**config.mk**
```make
export PLATFORM = ihp-sg13g2
export DESIGN_NAME = uart_rx_buffer
export DESIGN_NICKNAME = d
export VERILOG_FILES = /design/src/rtl/uart_rx_buffer.sv
export SDC_FILE = /design/constraint.sdc
export NUM_CORES = 1
export LEC_CHECK = 0
export ABC_AREA = 1
export ABC_CLOCK_PERIOD_IN_PS = 1200
export BUFFER_PORTS_ARGS = -buffer_cell sg13g2_buf_2
export CORE_ASPECT_RATIO = 0.5
export CORE_MARGIN = 22
export CORE_UTILIZATION = 54
export DETAILED_ROUTE_END_ITERATION = 10
export PLACE_DENSITY = 0.79
export SLEW_MARGIN = 20
export SYNTH_ARGS = -nofsm -noshare
export SYNTH_HDL_FRONTEND = slang
export SYNTH_SLANG_ARGS = --single-unit
```
**constraint.sdc**
```tcl
create_clock -name clk100 -period 1.2 [get_ports clk100]
set_clock_uncertainty 0.05 [all_clocks]
set_input_delay 0.12 -clock clk100 [delete_from_list [all_inputs] [get_ports clk100]]
set_output_delay 0.12 -clock clk100 [all_outputs]
set_load 0.05 [all_outputs]
```
**src/rtl/uart_rx_buffer.sv**
```systemverilog
// uart_rx_buffer: byte FIFO between a UART receiver and a consumer.
// Captures one byte per rising edge of rx_complete, presents the head
// byte show-ahead, drives hysteretic RTS flow control from the fill level,
// and tracks dropped bytes with a sticky flag and a saturating counter.
//
// Handshake: the consumer side is valid/ready. out_data is meaningful only
// while out_valid is high; a byte is consumed on every rising clk100 edge
// where out_valid and out_ready are both high, and out_valid never depends
// on out_ready.
module uart_rx_buffer #(
    parameter int DEPTH_LOG2 = 4,
    parameter int RTS_HIGH   = 12,
    parameter int RTS_LOW    = 4
) (
    input  logic                  clk100,
    input  logic                  reset,
    input  logic [7:0]            rx_data,
    input  logic                  rx_complete,
    output logic [7:0]            out_data,
    output logic                  out_valid,
    input  logic                  out_ready,
    output logic                  rts_n,
    output logic [DEPTH_LOG2:0]   level,
    output logic                  overflow,
    output logic [7:0]            drop_count,
    input  logic                  clear_overflow
);

    localparam int DEPTH = 1 << DEPTH_LOG2;
    localparam int LW    = DEPTH_LOG2 + 1;

    localparam logic [LW-1:0]         DEPTH_L    = LW'(DEPTH);
    localparam logic [LW-1:0]         RTS_HIGH_L = LW'(RTS_HIGH);
    localparam logic [LW-1:0]         RTS_LOW_L  = LW'(RTS_LOW);
    localparam logic [LW-1:0]         LVL_ONE    = LW'(1);
    localparam logic [DEPTH_LOG2-1:0] PTR_ONE    = DEPTH_LOG2'(1);
    localparam logic [7:0]            DROP_MAX   = 8'hFF;

    // Flow-control state; rts_n is this state bit directly, so it is registered.
    typedef enum logic {
        FLOW_ON  = 1'b0,
        FLOW_OFF = 1'b1
    } flow_state_t;

    flow_state_t             flow_q, flow_d;
    logic                    rx_complete_d_q, rx_complete_d_d;
    logic [DEPTH_LOG2-1:0]   wr_ptr_q, wr_ptr_d;
    logic [DEPTH_LOG2-1:0]   rd_ptr_q, rd_ptr_d;
    logic [LW-1:0]           level_q, level_d;
    logic                    overflow_q, overflow_d;
    logic [7:0]              drop_count_q, drop_count_d;
    logic [7:0]              mem_q [DEPTH];

    logic push;
    logic pop;
    logic full;
    logic accept;
    logic drop;

    // Edge detect, FIFO bookkeeping and drop accounting.
    always_comb begin
        rx_complete_d_d = rx_complete;
        push            = rx_complete & ~rx_complete_d_q;
        full            = (level_q == DEPTH_L);
        out_valid       = (level_q != '0);
        pop             = out_valid & out_ready;
        // A push while full still fits if the head leaves on the same edge.
        accept          = push & (~full | pop);
        drop            = push & full & ~pop;

        wr_ptr_d = accept ? (wr_ptr_q + PTR_ONE) : wr_ptr_q;
        rd_ptr_d = pop    ? (rd_ptr_q + PTR_ONE) : rd_ptr_q;

        level_d = level_q;
        case ({accept, pop})
            2'b10:   level_d = level_q + LVL_ONE;
            2'b01:   level_d = level_q - LVL_ONE;
            default: level_d = level_q;
        endcase

        overflow_d   = overflow_q;
        drop_count_d = drop_count_q;
        if (drop) begin
            // A drop outranks a simultaneous clear: the new drop is counted fresh.
            overflow_d   = 1'b1;
            if (clear_overflow) begin
                drop_count_d = 8'd1;
            end else if (drop_count_q != DROP_MAX) begin
                drop_count_d = drop_count_q + 8'd1;
            end
        end else if (clear_overflow) begin
            overflow_d   = 1'b0;
            drop_count_d = 8'd0;
        end
    end

    // Hysteretic flow control driven by the registered level.
    always_comb begin
        flow_d = flow_q;
        case (flow_q)
            FLOW_ON:  if (level_q >= RTS_HIGH_L) flow_d = FLOW_OFF;
            FLOW_OFF: if (level_q <= RTS_LOW_L)  flow_d = FLOW_ON;
            default:  flow_d = FLOW_ON;
        endcase
    end

    // Control state with asynchronous reset; rx_complete_d resets high so a
    // strobe already high at reset release is not mistaken for a new byte.
    always_ff @(posedge clk100 or posedge reset) begin
        if (reset) begin
            rx_complete_d_q <= 1'b1;
            wr_ptr_q        <= '0;
            rd_ptr_q        <= '0;
            level_q         <= '0;
            overflow_q      <= 1'b0;
            drop_count_q    <= 8'd0;
            flow_q          <= FLOW_ON;
        end else begin
            rx_complete_d_q <= rx_complete_d_d;
            wr_ptr_q        <= wr_ptr_d;
            rd_ptr_q        <= rd_ptr_d;
            level_q         <= level_d;
            overflow_q      <= overflow_d;
            drop_count_q    <= drop_count_d;
            flow_q          <= flow_d;
        end
    end

    // Storage array, deliberately not reset.
    always_ff @(posedge clk100) begin
        if (accept) begin
            mem_q[wr_ptr_q] <= rx_data;
        end
    end

    // Output mapping; the head byte is read combinationally (show-ahead).
    always_comb begin
        out_data   = mem_q[rd_ptr_q];
        rts_n      = (flow_q == FLOW_OFF);
        level      = level_q;
        overflow   = overflow_q;
        drop_count = drop_count_q;
    end

endmodule

```
==> results of run 1 <==
registers in the layout, indices dropped and copies added (netlist names):
signal and cells:
mem_q 128, drop_count 8, level 5, rd_ptr_q 4, wr_ptr_q 4, overflow 1
rts_n 1, rx_complete_d_q 1
how the worst max path moves through the flow:
stage	end	slack, ps	cells after the start	from
floorplan	level[3]	-330	9	level[0]
global placement	out_data[5]	-50	8	rd_ptr_q[0]
detailed placement	level[3]	-50	10	level[0]
CTS	out_data[5]	-390	8	rd_ptr_q[0]
global route	out_data[4]	-520	7	rd_ptr_q[0]
finish	out_data[4]	-450	7	rd_ptr_q[0]
report_power, final:
part | internal (mW) | switching, mW | total (mW)
clock network | 3.99 | 1.89 | 5.88
registers | 9.64 | 0.951 | 10.6
logic | 3.13 | 4.07 | 7.20
logic make-up after synthesis:
group           synth area share, %
mux                          0.1386
simple gates                  23.08
other cells                 0.05544
flops                         56.88
xor+xnor                      1.220
buf+inv                       4.920
compound gates                13.70
through the flow:
stage	cell area, sq um	setup WS [ps]
after CTS	17390	-389.2
final	18320	-453.1
after floorplan	14070	-333.9
after global placement	15280	-46.43
after global routing	18320	-524.1
after detailed placement	15280	-53.52
Yosys cell counts:
master / count / area (sq um)
a21o_1: 3 / 38.10
buf_4: 16 / 232.2
inv_4: 1 / 10.89
nor3_2: 4 / 65.32
nand2_2: 19 / 206.8
a221oi_1: 2 / 29.03
dfrbpq_1: 152 / 7446
inv_2: 5 / 36.29
mux2_1: 1 / 18.14
o21ai_1: 140 / 1270
and2_1: 2 / 18.14
nor2_2: 7 / 76.20
inv_1: 28 / 152.4
nand2_1: 175 / 1270
nor2b_1: 1 / 9.072
nand4_1: 1 / 10.89
nand3_1: 70 / 635.0
nor3_1: 4 / 36.29
a22oi_1: 12 / 130.2
a21oi_1: 36 / 326.6
buf_2: 1 / 9.072
buf_1: 28 / 203.2
xnor2_1: 11 / 159.7
tiehi: 1 / 7.258
nor2_1: 12 / 87.09
nand3b_1: 2 / 25.40
nand2b_1: 64 / 580.6
cell usage in the layout, fill, tap and decap left out, types with 2 or more instances in the layout:
| master | n |
|---|---|
| xnor2_1 | 11 |
| dfrbpq_1 | 141 |
| dlygate4sd3_1 | 9 |
| buf_8 | 93 |
| buf_4 | 14 |
| tiehi | 128 |
| a21oi_1 | 28 |
| nor2_2 | 11 |
| a21o_1 | 3 |
| a22oi_1 | 12 |
| nor2_1 | 8 |
| inv_1 | 31 |
| nand3_1 | 70 |
| o21ai_1 | 140 |
| buf_1 | 84 |
| dfrbpq_2 | 11 |
| nor3_2 | 7 |
| a221oi_1 | 2 |
| and2_1 | 2 |
| buf_16 | 17 |
| nand2_2 | 92 |
| nand3b_1 | 2 |
| a21oi_2 | 8 |
| nand2b_1 | 64 |
| inv_2 | 7 |
| nand2_1 | 102 |
| buf_2 | 44 |
| inv_4 | 4 |
repair_timing:
action / CTS / global route
hold buffers: 9 / 0
endpoints found under the hold margin: 24 / 0
setup endpoints to repair: 83 / 141
pin swaps: 15 / 23
setup buffers: 18 / 31
gates resized for setup: 53 / 125
area by class of cell:
cell class              instances  area, sq um  share of cell area [%]
multi-input cells             566         5338                   29.14
inverters                      34        219.5                   1.198
clock buffers                  51         1519                   8.290
repair buffers                210         2805                   15.31
tie cells                     128        929.0                   5.071
flip-flops and latches        152         7466                   40.75
clock inverters                 8        43.55                  0.2377
worst register-to-register path: stages, from the launching register on:
cell and delay [ps]:
dfrbpq_2 190, nor2_2 40, nand2_2 40, nor3_2 40
nor2_2 90, inv_4 50, buf_1 80, nor3_2 110
buf_8 120, nand2_2 120, buf_8 130, o21ai_1 150
layer usage:
layer	up-vias	global-route usage (%)	wire, microns
Metal4	19	0.6030	3016
Metal1	3363	-	-
Metal2	3313	22.88	16480
Metal3	446	14.69	13540
Metal5	-	0	206
==> impl_results.md, run 1 <==
- DR pass1 iterations: 5
- Antenna-violating nets left: 0
- Core Area: 23,270 sq um
- Chip width: 264.2 microns
- Reg clk slew, reported paths: 30 ps
- Initial antenna violation count: 0
- R2R setup slack: -160 ps
- R2r endpoint: mem_q[13][4]
- Failing checks: fanout limit, setup timing
- Synth cell types: 27
- FILL cells: around 790
- Drt wl/cell: 28.94 microns
- R2R depth: 11
- Skew-Pair Late Insertion Delay: 370 ps
- Min setup slack post-route: -453.1 ps
- Largest delay share family, worst path: buffers and inverters
- I/O pins: 37
- Hold Path Class: in2reg
- Overall power: 23.67 mW
- Total track usage: 9.303%
- Routed vias: 7,141
- CTS tree: built
- H-Tree Depth: 5
- Largest net degree at the start of global routing: 17
- Vias per cell: 6.215
- Hold_sp: rx_data[5]
- Hold Path Sink: mem_q[11][5]
- Hold_ws: 53.75 ps
- Post-Layout Cell Count: 1,149
- Clk sinks: approximately 150
- NumNets Final: 1,154
- Gpl congestion: 0.4676
- Register area share after synthesis: 56.88%
- CP peak stage delay: between 200 and 250 ps
- Setup TNS Final: -6954 ps
- Starting density of the core: 56.26%
- First-pass GRT wire length: roughly 44,000 microns
- Site Rows: 28
- CTS Buffer Depth: 3
- Grt ovf: 0
- CP Max Fanout: 8
- Critical Path RT: 1030 ps
- Mapped Cells: between 700 and 800
- Worst path cell trace: buf_4, mux2_1, a221oi_1, nor2_1, nor2_1, a22oi_1, buf_8
- Max-slew headroom: approximately nine tenths
- Max-fanout violation count: 1
- Share of layout cells above drive strength 1: 26.81%
- Max_cap viols: 0
- Static Leak: 496.5 nW
- CTS buffer count: 49
- Final Util: roughly four fifths
- Yosys Warn Count: 1
- Die ar.: 40,710 sq um
- WHS Path Cells: 3
- # port buffers: 36
- Final setup fails: approximately 90
- Power Density: 1292 nW/um^2
- WP buf/inv: 2
- Synth Register Bits: between 150 and 200
- Slowest CP cell: dfrbpq_2
- Reg2reg start: level[1]
- Fin. Hold Viols: 0
- Crit end category: output port
- Die H: 154.1 microns
- Cell mode on critical path: nor2_1
- Tap cells: 0
- Status: finished, violations left
- Vias in the first global route: 6,582
- Netlist Area Pre-Place: 13,090 sq um
- Diode count: 0
- Worst VDD drop: between 15 and 20 mV
- RSZ-0062 raised after global routing: true
- Fin. max-slew vios: 0
- Peak Freq: approximately 600 MHz
- Drt initial violations: 716
- Worst EP arrival: 1480 ps
- Minimum clock period: 1653 ps
- Area growth from synthesis to layout: 39.94%
- Final worst-path cycle share: 137.8%
- Hpwl dp: 19,190 microns
- Syn_area_per_cell: 16.40 sq um
- Routed WL: between 30,000 and 40,000 microns
- Placed insts: just over 1,000
- Crit path kind: reg2out
- CTS Root Cell: buf_8
- Worst slew pin tran: about 290 ps
- Nature of the critical path startpoint: flip-flop
- DRC Markers: 0
(Power assumes the default switching activity.)
==> run 2: changes to the inputs <==
- PLACE_DENSITY: 0.79 -> 0.75
==> run 2 against run 1 <==
The flow still finishes with violations (fanout limit, setup timing); setup slack improved by 20 ps; register-to-register slack barely moved; total power rose by 1.7%; combinational power increased by 6.1%; critical path depth did not move; clock power down 1%; highest routed layer unchanged; worst hold slack got worse by 14 ps; first-iteration DRC count down 12%; largest power group unchanged; sequential power barely moved; global-route usage is 0.31 points higher; clock-buffer cell count unchanged.
==> impl_results.md, run 2 (synthesis results as in run 1) <==
- Share of total power in combinational logic: 31.7%
- Grt ovf: 0
- Sw Ratio: about 28%
- Reg clk slew, reported paths: 30 ps
- Worst VDD drop: 20.71 mV
- Die ar.: 40,710 sq um
- RSZ-0062 raised after global routing: true
- Diode count: 0
- Fin. max-slew vios: 0
- # port buffers: 36
- Max-slew headroom: between 80% and 90%
- CP startpoint: rd_ptr_q[0]
- Pre-CTS WS: -76.74 ps
- Register area: 7464 sq um
- Metal4 Resource Use GR: 0.04307%
- DRC Markers: 0
- CTS Root Cell: buf_8
- CTS Buffer Depth: 3
- Min setup slack post-route: -432.9 ps
- Hold_ws: approximately 39 ps
- Routed WL: about 32,000 microns
- Static Leak: roughly 460 nW
- CTS tree: built
- Total track usage: under 10%
- Peak Freq: 612.4 MHz
- GRT busiest layer: Metal2
- Worst slew pin tran: slightly above 300 ps
- NumNets Final: 1,192
- Max_cap viols: 0
- Skew-Pair Late Insertion Delay: 370 ps
- First-pass GRT wire length: 45,380 microns
- Sw power: 6.861 mW
- Status: finished, violations left
- Gpl congestion: roughly 0.47
- Largest net degree at the start of global routing: 17
- Internal: 17.22 mW
- Metal2 WL: 16,200 microns
- DR pass1 iterations: 5
- Final setup fails: 112
- Chip width: 264.2 microns
- CTS buffer count: 49
- Fin. Hold Viols: 0
- Final worst-path cycle share: 136.1%
- Metal3 Use GR: 16.41%
- Nature of the critical path startpoint: flip-flop
- Minimum clock period: 1633 ps
- Site Rows: 28
- Hpwl dp: between 20,000 and 25,000 microns
- Overall power: 24.08 mW
- CP Max Fanout: 6
- Clock share of power: 24.1%
- Most frequent cells in the layout: dfrbpq_1 (142), o21ai_1 (140), tiehi (128)
- Vias per cell: 5.894
- Largest delay share family, worst path: compound AO/OA/AOI/OAI gates
- Initial antenna violation count: 0
- Area growth from synthesis to layout: 45.02%
- Multi-input logic area: 5427 sq um
- Share of layout cells above drive strength 1: about 30%
- Drt wl/cell: 27.13 microns
- Worst EP arrival: approximately 1500 ps
- Max-fanout violation count: 1
- Starting density of the core: 56.26%
- Grt Metal2 use: a little under a quarter
- Slowest CP cell: dfrbpq_2
- CP peak stage delay: 230 ps
- Hold Path Class: in2reg
- Critical Path RT: roughly 1000 ps
- Worst path cell trace: nor2_2, buf_1, a221oi_1, nor2_1, o21ai_1, nand2_2, buf_8
- Register with the most flip-flops: mem_q
- Power Density: 1268 nW/um^2
- WP buf/inv: 2
- Routed vias: 6,996
- Crit end category: output port
- Core Area: 23,270 sq um
- Hold_sp: rx_data[4]
- Die H: 154.1 microns
- Metal3 WL post-DR: 14,320 microns
- Max reg flops: 128
- Clk sinks: roughly 150
- H-Tree Depth: 5
- Tap cells: 0
- R2R setup slack: -160 ps
- Metal4 routed WL: 1651 microns
- Reg2reg start: level[0]
- Drt initial violations: 629
- Commonest non-fill, non-tap cell in the layout: dfrbpq_1
- I/O pins: 37
- Antenna-violating nets left: 0
- Vias in the first global route: 6,610
- Crit path kind: reg2out
- Failing checks: fanout limit, setup timing
- FILL cells: 799
- Reg power frac: 44.1%
## run 2: changes by cell type in the layout (fill, tap and decap cells not counted), sizes merged
cell,previous run,this run
buf,252,293
dlygate4sd3,9,6
## run 2: layout make-up
class                      count  area share [%]
clock buffer                  51           8.000
inverter                      34           1.137
multi-input combinational    566           28.59
tie                          128           4.893
clock inverter                 8          0.2294
timing repair buffer         248           17.83
sequential                   152           39.32
## run 2: power by group through the flow
stage / Combinational, mW / Sequential, mW / Clock [mW]
floorplan: 3.68 / 10.3 / 0
global placement: 5.85 / 10.4 / 0
detailed placement: 6.00 / 10.5 / 0
CTS: 6.70 / 10.5 / 5.79
global route: 8.19 / 10.7 / 6.06
finish: 7.64 / 10.6 / 5.81
## run 2: layer usage
metal   up-vias  share of wire (%)
Metal1     3451                  -
Metal2     3221                 50
Metal3      318                 44
Metal4        6                5.1
Metal5        -              0.087
## run 2: final timing paths
kind / to / depth (start not counted)
max: out_data[5] / 7
min: mem_q[10][4] / 3
max reg2reg: mem_q[11][0] / 12
min reg2reg: mem_q[8][0] / 2
max in group asynchronous: drop_count[7] / 3
min in group asynchronous: overflow / 2
## run 2: worst register-to-register path: stages (launching register included)
cell and delay [ps]:
dfrbpq_2 180, nor2_2 40, nand2_2 40, nor3_2 40
nor2_2 70, inv_2 60, nor2_2 90, nand2_2 90
inv_4 60, buf_8 80, nand2_2 120, buf_8 140
o21ai_1 140
## run 2: timing repair
item | CTS | global route
resized for setup | 96 | 119
endpoints found under the hold margin | 19 | 0
gates cloned | 0 | 0
endpoints found under the setup margin | 76 | 150
hold buffers | 6 | 0
setup buffers | 33 | 42
pin swaps | 18 | 31
## run 2: stage by stage
step | area [sq um] | utilization [%] | TNS [ps] | cells
floorplan | 14070 | - | -6010 | 925
global placement | 15550 | 66.84 | -569.2 | 1054
detailed placement | 15550 | 66.84 | -1382 | 1054
CTS | 17880 | 76.82 | -5392 | 1149
global route | 18980 | 81.59 | -19700 | 1187
finish | 18980 | 81.59 | -7912 | 1187
==> run 3: changes to the inputs <==
- BUFFER_PORTS_ARGS: -buffer_cell sg13g2_buf_2 -> not set
- CORE_UTILIZATION: 54 -> 56
- DONT_BUFFER_PORTS: not set -> 1
- PLACE_DENSITY: 0.75 -> 0.76
==> run 3 against run 2 <==
The flow still finishes with violations (fanout limit, setup timing); wire length decreased by 1.6%; clock power about the same; non-clock buffer count decreased by 24; critical path depth increased by 3; setup slack got worse by 32 ps; first-iteration DRC count decreased by 26%; clock-buffer cell count unchanged; via count increased by 0.44%; largest power group unchanged; highest routed layer unchanged.
==> impl_results.md, run 3 (synthesis results as in run 1) <==
- Chip width: between 200 and 300 microns
- Fin. Hold Viols: 0
- Clock share of power: between 20% and 30%
- Core Area: ~23,000 sq um
- Worst VDD drop: 20.79 mV
- Minimum clock period: 1665 ps
- Vias in the first global route: 6,788
- Pre-CTS WS: -122.4 ps
- CTS tree: built
- Failing checks: fanout limit, setup timing
- Starting density of the core: 57.26%
- RSZ-0062 raised after global routing: true
- Die H: between 150 and 200 microns
- Initial antenna violation count: 0
- Crit path kind: reg2out
- Fin. max-slew vios: 0
- Drt wl/cell: 27.24 microns
- Most frequent cells in the layout: dfrbpq_1 (142), o21ai_1 (140), tiehi (128)
- Nature of the critical path startpoint: flip-flop
- Routed vias: 7,027
- DR pass1 iterations: 4
- Share of layout cells above drive strength 1: 26.40%
- Commonest non-fill, non-tap cell in the layout: dfrbpq_1
- Tap cells: 0
- Vias per cell: 6.042
- R2R setup slack: -210 ps
- Final worst-path cycle share: 138.8%
- Reg power frac: 44.3%
- Status: finished, violations left
- Critical Path RT: 1030 ps
- Max-slew headroom: 87.80%
- I/O pins: 37
- Sw power: 6.818 mW
- Routed WL: around 32,000 microns
- Grt ovf: 0
- CTS Root Cell: buf_8
- Die ar.: 39,580 sq um
- Drt initial violations: ~470
- Final Util: between 80% and 90%
- First-pass GRT wire length: around 46,000 microns
- Power Density: 1279 nW/um^2
- Final setup fails: ~160
- Crit end category: output port
- Reg clk slew, reported paths: 30 ps
- Max reg flops: roughly 130
- Static Leak: 455.4 nW
- Hold Path Class: in2reg
- CTS Buffer Depth: 3
- Worst EP arrival: 1500 ps
- Largest net degree at the start of global routing: 17
- Diode count: 0
- Register with the most flip-flops: mem_q
- Internal: 17.03 mW
- Antenna-violating nets left: 0
- Total track usage: under 10%
- NumNets Final: between 1,000 and 1,500
- Site Rows: 28
- DRC Markers: 0
- H-Tree Depth: 5
- CTS buffer count: between 40 and 50
- Peak Freq: 600.5 MHz
- Min setup slack post-route: -465.2 ps
- CP Max Fanout: 5
- Share of total power in combinational logic: 31.4%
- Area growth from synthesis to layout: 42.43%
- Worst slew pin tran: 305.9 ps
- Gpl congestion: 0.5026
- Skew-Pair Late Insertion Delay: 360 ps
- # port buffers: 0
- Hpwl dp: just over 20,000 microns
- Clk sinks: 152
- Sw Ratio: 28.59%
- Max_cap viols: 0
- Max-fanout violation count: 1
run 3: per-layer routing:
metal,up-vias,track usage (%),wire (microns)
Metal2,3286,24.47,16270
Metal1,3398,-,-
Metal5,-,0,24
Metal4,4,0.4073,1919
Metal3,339,15.45,13470
run 3: layout make-up:
class	instances	area [sq um]
repair buffers	224	3130
multi-input cells	566	5342
clock buffers	51	1519
fillers	746	4217
clock inverters	8	43.55
flip-flops and latches	152	7464
inverters	34	217.7
tie cells	128	929.0
run 3: critical path: stages, from the launching register on:
cell	delay [ps]
dfrbpq_2	210
inv_4	40
nor2_2	140
buf_8	120
buf_2	90
buf_8	80
a22oi_1	90
nand3_1	60
a21oi_1	90
nor2_2	100
buf_8	110
run 3: worst paths after layout:
kind / startpoint / end / cells after the start
worst max-delay path: rd_ptr_q[1] / out_data[0] / 10
worst min-delay path: out_ready / overflow / 5
worst max register to register: level[0] / mem_q[6][4] / 11
worst min register to register: mem_q[12][6] / mem_q[12][6] / 2
max in group asynchronous: reset / drop_count[1] / 3
min in group asynchronous: reset / level[1] / 2
run 3: power by group through the flow:
stage               logic, mW  registers (mW)  clock network (mW)
floorplan                3.68            10.3                   0
global placement         5.85            10.4                   0
detailed placement       6.01            10.4                   0
CTS                      6.73            10.4                5.76
global route             8.02            10.7                6.01
finish                   7.49            10.6                5.79
run 3: per-stage QoR:
step	TNS (ps)	instances	area [sq um]	power, mW	hold slack (ps)
floorplan	-6010	925	14070	13.99	120.8
global placement	-504.0	1027	15340	16.22	124.3
detailed placement	-2201	1027	15340	16.45	130.6
CTS	-3624	1145	17780	22.92	1.842
global route	-32580	1163	18640	24.69	1.181
finish	-22150	1163	18640	23.84	15.32
run 3: repair_timing:
item / CTS / global route
setup endpoints to repair: 124 / 156
hold endpoints to repair: 48 / 0
gates cloned: 0 / 0
setup buffers: 49 / 36
pin swaps: 25 / 34
resized for setup: 71 / 116
hold buffers: 12 / 0
